### src/rtl/pkt_arb_pkg.sv
// pkt_arb_pkg: shared state type, id type and default sizing for the packet port arbiter.
package pkt_arb_pkg;
    localparam int DEF_NUM_REQ     = 4;
    localparam int DEF_LEN_W       = 8;
    localparam int DEF_MAX_PAYLOAD = 255;
    typedef enum logic [1:0] {IDLE, XFER, ERR} arb_state_e;
    typedef logic [$clog2(DEF_NUM_REQ)-1:0] id_t;
endpackage

### src/rtl/pkt_port_arbiter_rr_pick.sv
// rr_pick: combinational round-robin pick of the first set request at or after ptr.
module rr_pick
    import pkt_arb_pkg::*;
#(
    parameter int NUM_REQ = DEF_NUM_REQ,
    parameter int ID_W    = $clog2(NUM_REQ)
) (
    input  logic [NUM_REQ-1:0] req,
    input  logic [ID_W-1:0]    ptr,
    output logic [NUM_REQ-1:0] pick,
    output logic [ID_W-1:0]    pick_id
);
    // Scan from farthest to nearest so the nearest set request wins.
    always_comb begin
        pick_id = '0;
        for (int i = NUM_REQ - 1; i >= 0; i--) begin
            if (req[(int'(ptr) + i) % NUM_REQ]) pick_id = ID_W'((int'(ptr) + i) % NUM_REQ);
        end
        pick = '0;
        pick[pick_id] = |req;
    end
endmodule

### src/rtl/pkt_port_arbiter.sv
// pkt_port_arbiter: packet-granular round-robin arbiter for one switch output port.
// Define PKT_ARB_WATCHDOG_EN to abort packets that stall for TIMEOUT_CYC cycles.
module pkt_port_arbiter
    import pkt_arb_pkg::*;
#(
    parameter int NUM_REQ     = DEF_NUM_REQ,
    parameter int LEN_W       = DEF_LEN_W,
    parameter int MAX_PAYLOAD = DEF_MAX_PAYLOAD
`ifdef PKT_ARB_WATCHDOG_EN
    , parameter int TIMEOUT_CYC = 64
`endif
) (
    input  logic                       clk,
    input  logic                       reset,
    input  logic [NUM_REQ-1:0]         req,
    input  logic [NUM_REQ*LEN_W-1:0]   len,
    input  logic [NUM_REQ-1:0]         src_valid,
    input  logic                       out_ready,
    output logic [NUM_REQ-1:0]         gnt,
    output logic [$clog2(NUM_REQ)-1:0] gnt_id,
    output logic                       busy,
    output logic                       xfer,
    output logic                       last,
    output logic                       len_err,
    output logic                       timeout
);
    localparam int ID_W = $clog2(NUM_REQ);

    arb_state_e         state, state_d;
    logic [NUM_REQ-1:0] pick;
    logic [ID_W-1:0]    pick_id, ptr, gnt_nxt;
    logic [LEN_W-1:0]   len_q, cnt, len_sel;
    logic               bad_len, abort, done;

    rr_pick #(.NUM_REQ(NUM_REQ), .ID_W(ID_W)) u_pick (
        .req(req),
        .ptr(ptr),
        .pick(pick),
        .pick_id(pick_id)
    );

    assign len_sel = len[pick_id*LEN_W +: LEN_W];
    assign bad_len = len_sel == '0 || {1'b0, len_sel} > (LEN_W+1)'(MAX_PAYLOAD);
    assign busy    = state != IDLE;
    assign xfer    = state == XFER && src_valid[gnt_id] && out_ready;
    assign last    = xfer && cnt == len_q - 1'b1;
    assign len_err = state == ERR;
    assign done    = last || abort || state == ERR;
    assign gnt_nxt = gnt_id == ID_W'(NUM_REQ - 1) ? '0 : gnt_id + 1'b1;

    always_ff @(posedge clk or negedge reset)
        if (!reset) state <= IDLE;
        else state <= state_d;

    always_comb begin
        state_d = state;
        case (state)
            IDLE:    if (|req) state_d = bad_len ? ERR : XFER;
            XFER:    if (last || abort) state_d = IDLE;
            default: state_d = IDLE;
        endcase
    end

    always_ff @(posedge clk or negedge reset) begin
        if (!reset) begin
            gnt    <= '0;
            gnt_id <= '0;
            ptr    <= '0;
            len_q  <= '0;
            cnt    <= '0;
        end else if (state == IDLE && |req) begin
            gnt    <= pick;
            gnt_id <= pick_id;
            len_q  <= len_sel;
            cnt    <= '0;
        end else if (done) begin
            gnt <= '0;
            ptr <= gnt_nxt;
        end else if (xfer) begin
            cnt <= cnt + 1'b1;
        end
    end

`ifdef PKT_ARB_WATCHDOG_EN
    localparam int ST_W = $clog2(TIMEOUT_CYC + 1);
    logic [ST_W-1:0] stall;
    // Abort on the TIMEOUT_CYC-th consecutive idle XFER cycle; timeout pulses as the grant drops.
    assign abort = state == XFER && !xfer && stall == ST_W'(TIMEOUT_CYC - 1);
    always_ff @(posedge clk or negedge reset) begin
        if (!reset) begin
            stall   <= '0;
            timeout <= 1'b0;
        end else begin
            stall   <= (state == XFER && !xfer && !abort) ? stall + 1'b1 : '0;
            timeout <= abort;
        end
    end
`else
    assign abort   = 1'b0;
    assign timeout = 1'b0;
`endif
endmodule
### config.mk
export PLATFORM = asap7
export DESIGN_NAME = pkt_port_arbiter
export DESIGN_NICKNAME = d
export VERILOG_FILES = /design/src/rtl/pkt_arb_pkg.sv /design/src/rtl/pkt_port_arbiter_rr_pick.sv /design/src/rtl/pkt_port_arbiter.sv
export SDC_FILE = /design/constraint.sdc
export NUM_CORES = 1
export LEC_CHECK = 0
export ABC_AREA = 0
export BUFFER_PORTS_ARGS = -buffer_cell BUFx2_ASAP7_75t_R
export CAP_MARGIN = 30
export CELL_PAD_IN_SITES_DETAIL_PLACEMENT = 0
export CELL_PAD_IN_SITES_GLOBAL_PLACEMENT = 1
export CORE_UTILIZATION = 45
export CORNER = TC
export CTS_BUF_LIST = BUFx8_ASAP7_75t_R
export DETAILED_ROUTE_END_ITERATION = 12
export PLACE_DENSITY_LB_ADDON = 0.25
export SLEW_MARGIN = 0
export SYNTH_ARGS = -nofsm -noshare
export SYNTH_HDL_FRONTEND = slang
export SYNTH_SLANG_ARGS = --single-unit
### constraint.sdc
# times in ps, capacitances in fF
create_clock -name clk -period 420 [get_ports clk]
set_clock_uncertainty 20 [all_clocks]
set_input_delay 84 -clock clk [delete_from_list [all_inputs] [get_ports clk]]
set_output_delay 84 -clock clk [all_outputs]
set_load 5 [all_outputs]
==> results of run 1 <==
==> worst max-delay path by stage <==
stage / startpoint / to / depth (start not counted)
2_1_floorplan: gnt_id[1]$_DFFE_PN0P_ / last / 6
3_3_place_gp: len_q[2]$_DFFE_PN0P_ / last / 7
3_5_place_dp: len_q[2]$_DFFE_PN0P_ / last / 7
4_1_cts: len_q[2]$_DFFE_PN0P_ / last / 7
5_1_grt: len_q[2]$_DFFE_PN0P_ / last / 7
6_report: len_q[2]$_DFFE_PN0P_ / last / 7
==> cells in the final DEF, fill, tap and decap left out, types with 4 or more instances in the layout <==
cell         instances
BUFx2               51
INVx1               29
DFFASRHQNx1         26
TIEHIx1             26
OA211x2             20
AO21x1              19
BUFx3               16
AND3x1              15
AO211x2             14
XNOR2x2             10
NAND2x1              9
AND2x2               9
NOR2x1               8
AO32x1               5
OR3x1                4
OA31x2               4
AOI21x1              4
BUFx8                4
==> routing by layer <==
| metal | wire length (um) | up-vias | GRT usage, % |
|---|---|---|---|
| M7 | 0 | - | 0 |
| M6 | 0 | 0 | 0 |
| M5 | 34 | 0 | 2.960 |
| M4 | 62 | 31 | 2.657 |
| M3 | 286 | 129 | 14.01 |
| M2 | 225 | 1291 | 14.87 |
| M1 | - | 930 | - |
==> cell type report <==
cell class,count,area (um^2),area share [%]
clock buffer,4,0.6998,1.833
sequential,26,9.856,25.81
multi-input combinational,148,18.25,47.80
tie,27,1.181,3.093
timing repair buffer,67,5.118,13.40
inverter,30,1.327,3.475
tap,60,1.750,4.582
==> cell families after synthesis <==
logic type,count (synthesis),share of synthesized area [%]
xor+xnor,11,5.710
other cells,2,0.2832
buf+inv,44,8.731
flops,26,31.90
compound gates,77,34.78
simple gates,60,18.59
==> repair_timing <==
item / in CTS / in global routing
cloned: 0 / 0
setup buffers: 6 / 1
endpoints found under the hold margin: 0 / 0
resized for setup: 1 / 0
pin swaps: 0 / 1
endpoints found under the setup margin: 1 / 1
==> through the flow <==
step                hold WS (ps)  std cells  TNS [ps]  area (um^2)  utilization (%)
finish                     30.98        362    -17.43        38.19            57.43
CTS                        33.89        361    -17.88        38.10            57.30
global route               33.64        362    -26.59        38.19            57.43
floorplan                  42.84        245         0        31.99                -
detailed placement         50.09        351         0        36.86            55.44
global placement           48.28        351         0        36.86            55.44
==> registers in the layout, indices dropped and copies added, names as in the netlist <==
signal / flops
ptr: 2
cnt: 8
gnt: 4
gnt_id: 2
len_q: 8
state: 2
==> worst max-delay path: stages, from the launching register on <==
cell	delay, ps
DFFASRHQNx1	71
AND4x1	38
XNOR2x2	36
OR5x1	46
AO21x1	27
OR3x1	31
INVx1	13
BUFx3	24
==> synthesized netlist by cell type, types with 2 or more instances <==
| master | instances | area share (%) |
|---|---|---|
| OA21x2 | 2 | 0.66 |
| NAND2x1 | 9 | 2.5 |
| OAI21x1 | 2 | 0.76 |
| NOR3x1 | 3 | 1.6 |
| AO211x2 | 14 | 11 |
| OR4x1 | 3 | 0.99 |
| BUFx2 | 10 | 2.4 |
| OR3x1 | 4 | 1.1 |
| BUFx6f | 2 | 0.94 |
| NOR2x1 | 8 | 2.3 |
| AO22x1 | 3 | 1.3 |
| AO21x1 | 19 | 5.4 |
| INVx1 | 29 | 4.1 |
| AO32x1 | 5 | 1.9 |
| AND2x2 | 9 | 2.5 |
| DFFASRHQNx1 | 26 | 32 |
| AOI21x1 | 4 | 1.5 |
| XNOR2x2 | 10 | 5.2 |
| OR5x1 | 3 | 1.1 |
| OA211x2 | 20 | 7.6 |
| AND4x1 | 3 | 0.99 |
| AND3x1 | 15 | 4.2 |
| OA31x2 | 4 | 2.8 |
==> report_power, final <==
group / leakage, nW / total [W] / internal [W] / switching [W]
combinational: 21.1 / 0.000292 / 0.000155 / 0.000136
clock: 0.955 / 0.0000552 / 0.0000324 / 0.0000228
sequential: 4.40 / 0.000144 / 0.000111 / 0.0000328
==> run metrics, run 1 <==
unrepaired setup endpoints after global routing yes; Die X 10.29 um; DP HPWL 498.7 um; FF-to-FF End ptr[1]$_DFFE_PN0P_; drc violations 0; CP Capture Type primary output; clock tree buffer depth 2; Synth Warn # 1; violated checks negative setup slack; first-pass GRT wire length 996 um; max_slew headroom 60.78%; Max Fanout on Critical Path 5; I/O Buffers 52; reg2reg setup slack 48 ps; drt via density 6.577; Hold Fails Final Rpt 0; cts hold-fix bufs 0; ratio of cells with drive above 1 in the final layout 44.70%; fill count 379; final worst-path setup slack -17.43 ps; FFs w/ async S/R, synth 100.0%; DRT antenna net count 0; worst ir drop on vdd 2.517 mV; worst r2r path cells 8; Min Clock Period, post-route 437.4 ps; Root Buffer BUFx8; post-synth cell types 36; worst hold path type primary input to asynchronous set/reset pin; max-slew violations 0; H-tree depth 1; die area 105.8 um^2; CTS Buf Count 3; # IOs 54; register bit total from synthesis 26; Reg clk slew, reported paths 19 ps; global route overflow 0; Max-Cap Viols 0; WL/cell 1.680 um; Layout area overhead 23.60%; CTS tree built; largest net degree at the start of global routing 27; # diodes 0; Die H 10.29 um; status complete, but fails checks; vias in the first global route 2266; pwr/cell area 12860 nW/um^2; RD Place Congestion 0.5426; total chip power 0.0004910 W; RR Startpoint len_q[2]$_DFFE_PN0P_; number of core rows 30; register area share after synthesis 31.90%; Main synth FF type DFFASRHQNx1; Clock Latency Late Sink 47 ps; total number of vias 2381; TritonRoute pass-1 iters 4; syn avg cell area 0.1404 um^2; Post-Place Worst Slack 24.53 ps; DRT iter0 DRCs 49; Mapped Area 30.90 um^2; Total GRT Usage 7.054%; Startpoint Class flop; setup violators final 1; core area 66.48 um^2; Initial Utilization 46.47%; DRT Wirelength 608 um; CP required 316 ps; number of nets in the layout 346; Worst Path Arrival 333 ps; Cells after Synth 220; Highest Clock Rate 2286 MHz; # clock sinks 26; critical path type flop to primary output; Worst Tran Pin Value 125.5 ps; final worst-path cycle share 104.1%; Leak 26.49 nW
No activity file was read; power rests on OpenSTA's default activity.
==> run 2, diff against run 1 <==
--- a/config.mk
+++ b/config.mk
@@ -14,8 +14,9 @@
 export CORNER = TC
 export CTS_BUF_LIST = BUFx8_ASAP7_75t_R
 export DETAILED_ROUTE_END_ITERATION = 12
-export PLACE_DENSITY_LB_ADDON = 0.25
+export PLACE_DENSITY = 0.9
 export SLEW_MARGIN = 0
 export SYNTH_ARGS = -nofsm -noshare
 export SYNTH_HDL_FRONTEND = slang
 export SYNTH_SLANG_ARGS = --single-unit
+export TNS_END_PERCENT = 5
==> run 2 against run 1 <==
  * The run still ends with negative setup slack unresolved
  * Wire length rose by 1.5%
  * Register-to-register slack got worse by 28 ps
  * Die area stayed put
  * Global-route usage up 0.23 points
  * Cell count down 0.55%
  * Flip-flop and latch count stayed put
  * Critical path type unchanged
  * Critical endpoint unchanged
  * Highest routed layer unchanged
==> run metrics, run 2 (synthesized netlist as in run 1, its figures left out) <==
status complete, but fails checks; CTS Buf Count 3 (unchanged); unrepaired setup endpoints after global routing yes; total number of vias 2352 (-1.2%); RD Place Congestion 0.5303 (-2.3%); critical path type flop to primary output; vias in the first global route 2309 (+1.9%); final worst-path setup slack -27.67 ps (-10.24 ps); Die X 10.29 um (unchanged); Total GRT Usage 7.287% (+0.23 points); hold slack 30.76 ps (-0.2178 ps); Setup crit start len_q[3]$_DFFE_PN0P_; Leak 26.02 nW (-1.8%); worst ir drop on vdd 2.958 mV (+18%); Startpoint Class flop; H-tree depth 1 (unchanged); max_slew headroom 61.02% (+0.24 points); Clock Latency Late Sink 49 ps (+3 ps); FF-to-FF End cnt[2]$_DFFE_PN0P_; final worst-path cycle share 106.6% (+2.4 points); Die H 10.29 um (unchanged); Top Registers cnt: 8 flops, len_q: 8 flops, gnt: 4 flops; Layout area overhead 22.70%; footprint of the multi-input gates 18.25 um^2 (unchanged); # clock sinks 26 (unchanged); number of nets in the layout 344 (-0.58%); # IOs 54 (unchanged); die area 105.8 um^2 (unchanged); violated checks negative setup slack; final instance area 37.91 um^2 (-0.73%); setup violators final 1 (unchanged); Reg clk slew, reported paths 23 ps (+4 ps); cts hold-fix bufs 0 (unchanged); drc violations 0 (unchanged); number of core rows 30 (unchanged); commonest non-fill, non-tap cells in the layout BUFx2, INVx1, DFFASRHQNx1, TIEHIx1, OA211x2; largest net degree at the start of global routing 27 (unchanged); pwr/cell area 12730 nW/um^2 (-1.0%); DRT iter0 DRCs 53 (+8.2%); setup TNS -27.67 ps (-10.24 ps); most common cell after layout, fill and taps aside BUFx2; Root Buffer BUFx8; global route overflow 0 (unchanged); first-pass GRT wire length 1031 um (+3.5%); DP HPWL 502.8 um (+0.82%); CP Capture Type primary output; clock tree buffer depth 2 (unchanged); worst r2r path cells 8 (unchanged); Worst Path Arrival 344 ps (+10 ps); I/O Buffers 52 (unchanged); Seq. cell area 9.856 um^2 (unchanged); Max Fanout on Critical Path 4 (-1); Hold Fails Final Rpt 0 (unchanged); RR Startpoint len_q[3]$_DFFE_PN0P_; drt via density 6.533 (-0.67%); Initial Utilization 46.47% (unchanged); worst hold path type primary input to asynchronous set/reset pin; WL/cell 1.714 um (+2.0%); DRT Wirelength 617 um (+1.5%); # diodes 0 (unchanged); Min Clock Period, post-route 447.7 ps (+10.24 ps); CTS tree built; Max-Cap Viols 0 (unchanged); DRT antenna net count 0 (unchanged); fill count 372 (-1.8%); max-slew violations 0 (unchanged); reg2reg setup slack 20 ps (-28 ps); core area 66.48 um^2 (unchanged); CP required 316 ps (about the same); DP Area 36.77 um^2 (-0.24%); TritonRoute pass-1 iters 3 (-1); crit path to last; ratio of cells with drive above 1 in the final layout 44.33% (-0.37 points); Post-Place Worst Slack 20.93 ps (-3.596 ps); Worst Tran Pin Value 124.7 ps (-0.7624 ps); Highest Clock Rate 2234 MHz (-2.3%)
[run 2: changes by cell type in the layout (fill, tap and decap cells not counted), sizes merged]
cell,previous run,this run
INV,30,31
BUF,71,68
[run 2: per-layer routing]
| metal | vias to the layer above | routed length (um) | global-route usage (%) |
|---|---|---|---|
| M2 | 1268 | 218 | 15.13 |
| M6 | 0 | 0 | 0 |
| M7 | - | 0 | 0 |
| M1 | 926 | - | - |
| M4 | 29 | 67 | 3.219 |
| M3 | 129 | 303 | 14.67 |
| M5 | 0 | 28 | 2.531 |
[run 2: cell type report]
class | instances | area share (%)
sequential | 26 | 26.00
tie | 27 | 3.115
clock inverter | 1 | 0.1923
timing repair buffer | 65 | 13.04
tap | 60 | 4.615
inverter | 30 | 3.500
multi-input combinational | 148 | 48.15
clock buffer | 3 | 1.385
[run 2: what timing repair did]
| action | in CTS | in global routing |
|---|---|---|
| endpoints found under the setup margin | 1 | 1 |
| endpoints found under the hold margin | 0 | 0 |
| setup buffers | 6 | 0 |
| resized for setup | 1 | 0 |
| pin swaps | 1 | 1 |
[run 2: power by group]
group / switching (W) / internal (W)
Combinational: 0.000137 / 0.000152
Clock: 0.0000238 / 0.0000254
Sequential: 0.0000327 / 0.000111
[run 2: critical path, stage by stage (launching register included)]
cell and delay, ps:
DFFASRHQNx1 72, AND5x1 57, XNOR2x2 40, OR3x1 29
AND3x1 21, OR3x1 34, INVx1 14, BUFx3 25
[run 2: worst min path at each step]
stage                                   from              endpoint  slack [ps]  depth (start not counted)
after global routing                   reset    cnt[0]$_DFFE_PN0P_          35                          1
final                                  reset  len_q[1]$_DFFE_PN0P_          31                          1
after CTS                              reset    cnt[0]$_DFFE_PN0P_          34                          1
after floorplan                        reset    cnt[0]$_DFFE_PN0P_          43                          0
after global placement    cnt[6]$_DFFE_PN0P_    cnt[6]$_DFFE_PN0P_          49                          1
after detailed placement  cnt[6]$_DFFE_PN0P_    cnt[6]$_DFFE_PN0P_          49                          1
[run 2: through the flow]
stage / power [W] / instances / utilization (%)
after global placement: 0.0004211 / 350 / 55.31
after CTS: 0.0004834 / 360 / 57.02
final: 0.0004824 / 360 / 57.02
after global routing: 0.0005006 / 360 / 57.02
after floorplan: 0.0003848 / 245 / -
after detailed placement: 0.0004242 / 350 / 55.31
==> run 3, diff against run 2 <==
--- a/config.mk
+++ b/config.mk
@@ -14,7 +14,8 @@
 export CORNER = TC
 export CTS_BUF_LIST = BUFx8_ASAP7_75t_R
 export DETAILED_ROUTE_END_ITERATION = 12
-export PLACE_DENSITY = 0.9
+export PLACE_DENSITY = 0.92
+export RECOVER_POWER = 25
 export SLEW_MARGIN = 0
 export SYNTH_ARGS = -nofsm -noshare
 export SYNTH_HDL_FRONTEND = slang
==> run 3 against run 2 <==
  * The run still ends with negative setup slack unresolved
  * Final area fell by 0.12%
  * Register-to-register slack improved by 7 ps
  * Cell count fell by 0.56%
  * Sequential power barely moved
  * Non-clock buffer count fell by 1
  * Worst hold slack improved by 3.2 ps
  * Die area did not move
  * Combinational power rose by 1%
  * Clock-buffer cell count did not move
  * Critical path depth did not move
==> run metrics, run 3 (synthesized netlist as in run 1, its figures left out) <==
CTS Buf Count 3 (unchanged); largest net degree at the start of global routing 27 (unchanged); DP HPWL 486.5 um (-3.2%); Hold Fails Final Rpt 0 (unchanged); Max-Cap Viols 0 (unchanged); Max Fanout on Critical Path 5 (+1); final core occ 56.95% (-0.066 points); Startpoint Class flop; # IOs 54 (unchanged); first-pass GRT wire length 1031 um (unchanged); clock power share 9.6% (-0.6 points); CP required 316 ps (about the same); WL/cell 1.704 um (-0.58%); number of core rows 30 (unchanged); status complete, but fails checks; DRT antenna net count 0 (unchanged); RD Place Congestion 0.5272 (-0.58%); CTS tree built; H-tree depth 1 (unchanged); worst hold path type primary input to asynchronous set/reset pin; Internal 0.0002896 W (+0.34%); CP cell instances AND5x1 > XNOR2x2 > OR3x1 > AND3x1 > OR3x1 > INVx1 > BUFx3; clock tree buffer depth 2 (unchanged); Min Clock Period, post-route 438.7 ps (-8.989 ps); Seq. cell area 9.856 um^2 (unchanged); die area 105.8 um^2 (unchanged); Total GRT Usage 7.243% (-0.044 points); DRT Wirelength 610 um (-1.1%); Layout area overhead 22.56%; drt via density 6.430 (-1.6%); DRT iter0 DRCs 25 (-53%); Worst path max stage delay 71 ps (about the same); pwr/cell area 12700 nW/um^2 (-0.17%); max-slew violations 0 (unchanged); setup TNS -18.68 ps (+8.989 ps); footprint of the multi-input gates 18.25 um^2 (unchanged); global route overflow 0 (unchanged); cell family with most CP delay simple AND/OR/NAND/NOR gates; Die X 10.29 um (unchanged); CP Capture Type primary output; Highest Clock Rate 2280 MHz (+2.0%); final worst-path setup slack -18.68 ps (+8.989 ps); cts hold-fix bufs 0 (unchanged); drc violations 0 (unchanged); Final Non-Filler Cells 358 (-0.56%); Reg clk slew, reported paths 18 ps (-6 ps); Root Buffer BUFx8; total number of vias 2302 (-2.1%); Worst Path Arrival 335 ps (-9 ps); commonest non-fill, non-tap cells in the layout BUFx2, INVx1, DFFASRHQNx1, TIEHIx1, OA211x2; Comb pwr share 61.0% (+1.0 points); Crit-path slowest cell DFFASRHQNx1; Buf/Inv on CP 2 (unchanged); placed cells 349 (-0.29%); Leak 26.14 nW (+0.44%); vias in the first global route 2298 (-0.48%); # clock sinks 26 (unchanged); setup violators final 1 (unchanged); hold slack 33.98 ps (+3.214 ps); Worst path most repeated cell OR3x1; Initial Utilization 46.47% (unchanged); Die H 10.29 um (unchanged); violated checks negative setup slack; unrepaired setup endpoints after global routing yes; Top Registers cnt: 8 flops, len_q: 8 flops, gnt: 4 flops; I/O Buffers 52 (unchanged); worst ir drop on vdd 2.745 mV (-7.2%); final worst-path cycle share 104.4% (-2.1 points); critical path type flop to primary output; Worst Tran Pin Value 125.6 ps (+0.8845 ps); Sequential Power Share 29.4% (-0.4 points); # diodes 0 (unchanged); Switch Pwr 0.0001914 W (-1.2%); Sw Share 39.80% (-0.37 points); number of nets in the layout 343 (-0.29%); max_slew headroom 60.74% (-0.28 points); most common cell after layout, fill and taps aside BUFx2; TritonRoute pass-1 iters 4 (+1); Clock Latency Late Sink 47 ps (-3 ps); fill count 346 (-7.0%); ratio of cells with drive above 1 in the final layout 43.96% (-0.37 points); core area 66.48 um^2 (unchanged)
run 3: layer usage:
metal  track usage (%)  wire length (um)
M7                   0                 0
M6                   0                 0
M5               2.259                23
M4               3.219                64
M3               14.41               300
M2               15.46               221
run 3: power groups by stage:
stage          Combinational (W)   Clock, W  Sequential (W)
2_1_floorplan           0.000245          0        0.000140
3_3_place_gp            0.000278          0        0.000145
3_5_place_dp            0.000281          0        0.000145
4_1_cts                 0.000294  0.0000465        0.000142
5_1_grt                 0.000307  0.0000487        0.000144
6_report                0.000293  0.0000462        0.000142
run 3: worst register-to-register path, stage by stage (launching register included):
cell	delay (ps)
DFFASRHQNx1	71
AND4x1	38
XNOR2x2	37
OR5x1	46
AO21x1	26
BUFx3	20
OA31x2	54
NAND2x1	36
AND3x1	29
run 3: final timing paths:
kind,slack (ps),end,start,depth (start not counted)
setup / recovery,-19,last,len_q[2]$_DFFE_PN0P_,7
hold / removal,34,state[1]$_DFFE_PN0P_,reset,1
setup reg to reg,27,cnt[5]$_DFFE_PN0P_,len_q[2]$_DFFE_PN0P_,8
hold reg to reg,49,cnt[6]$_DFFE_PN0P_,cnt[6]$_DFFE_PN0P_,1
max in group asynchronous,321,len_q[5]$_DFFE_PN0P_,reset,1
min in group clk,49,cnt[6]$_DFFE_PN0P_,cnt[6]$_DFFE_PN0P_,1
run 3: layout make-up:
| class | count | area share [%] |
|---|---|---|
| Clock buffer | 3 | 1.386 |
| Tap cell | 60 | 4.621 |
| Tie cell | 27 | 3.119 |
| Sequential cell | 26 | 26.03 |
| Multi-Input combinational cell | 148 | 48.21 |
| Timing Repair Buffer | 64 | 13.13 |
| Inverter | 30 | 3.504 |
run 3: repair_timing:
action,4_1_cts,5_1_grt
resized for setup,1,0
endpoints found under the setup margin,1,1
pin swaps,1,0
setup buffers,6,0
cloned,0,0
endpoints found under the hold margin,0,0
run 3: through the flow:
step | setup WS, ps | total power (W) | instance area, um^2
2_1_floorplan | 46.17 | 0.0003848 | 31.99
3_3_place_gp | 25.75 | 0.0004231 | 36.80
3_5_place_dp | 23.94 | 0.0004265 | 36.80
4_1_cts | -17.52 | 0.0004821 | 37.86
5_1_grt | -26.99 | 0.0004994 | 37.86
6_report | -18.68 | 0.0004810 | 37.86
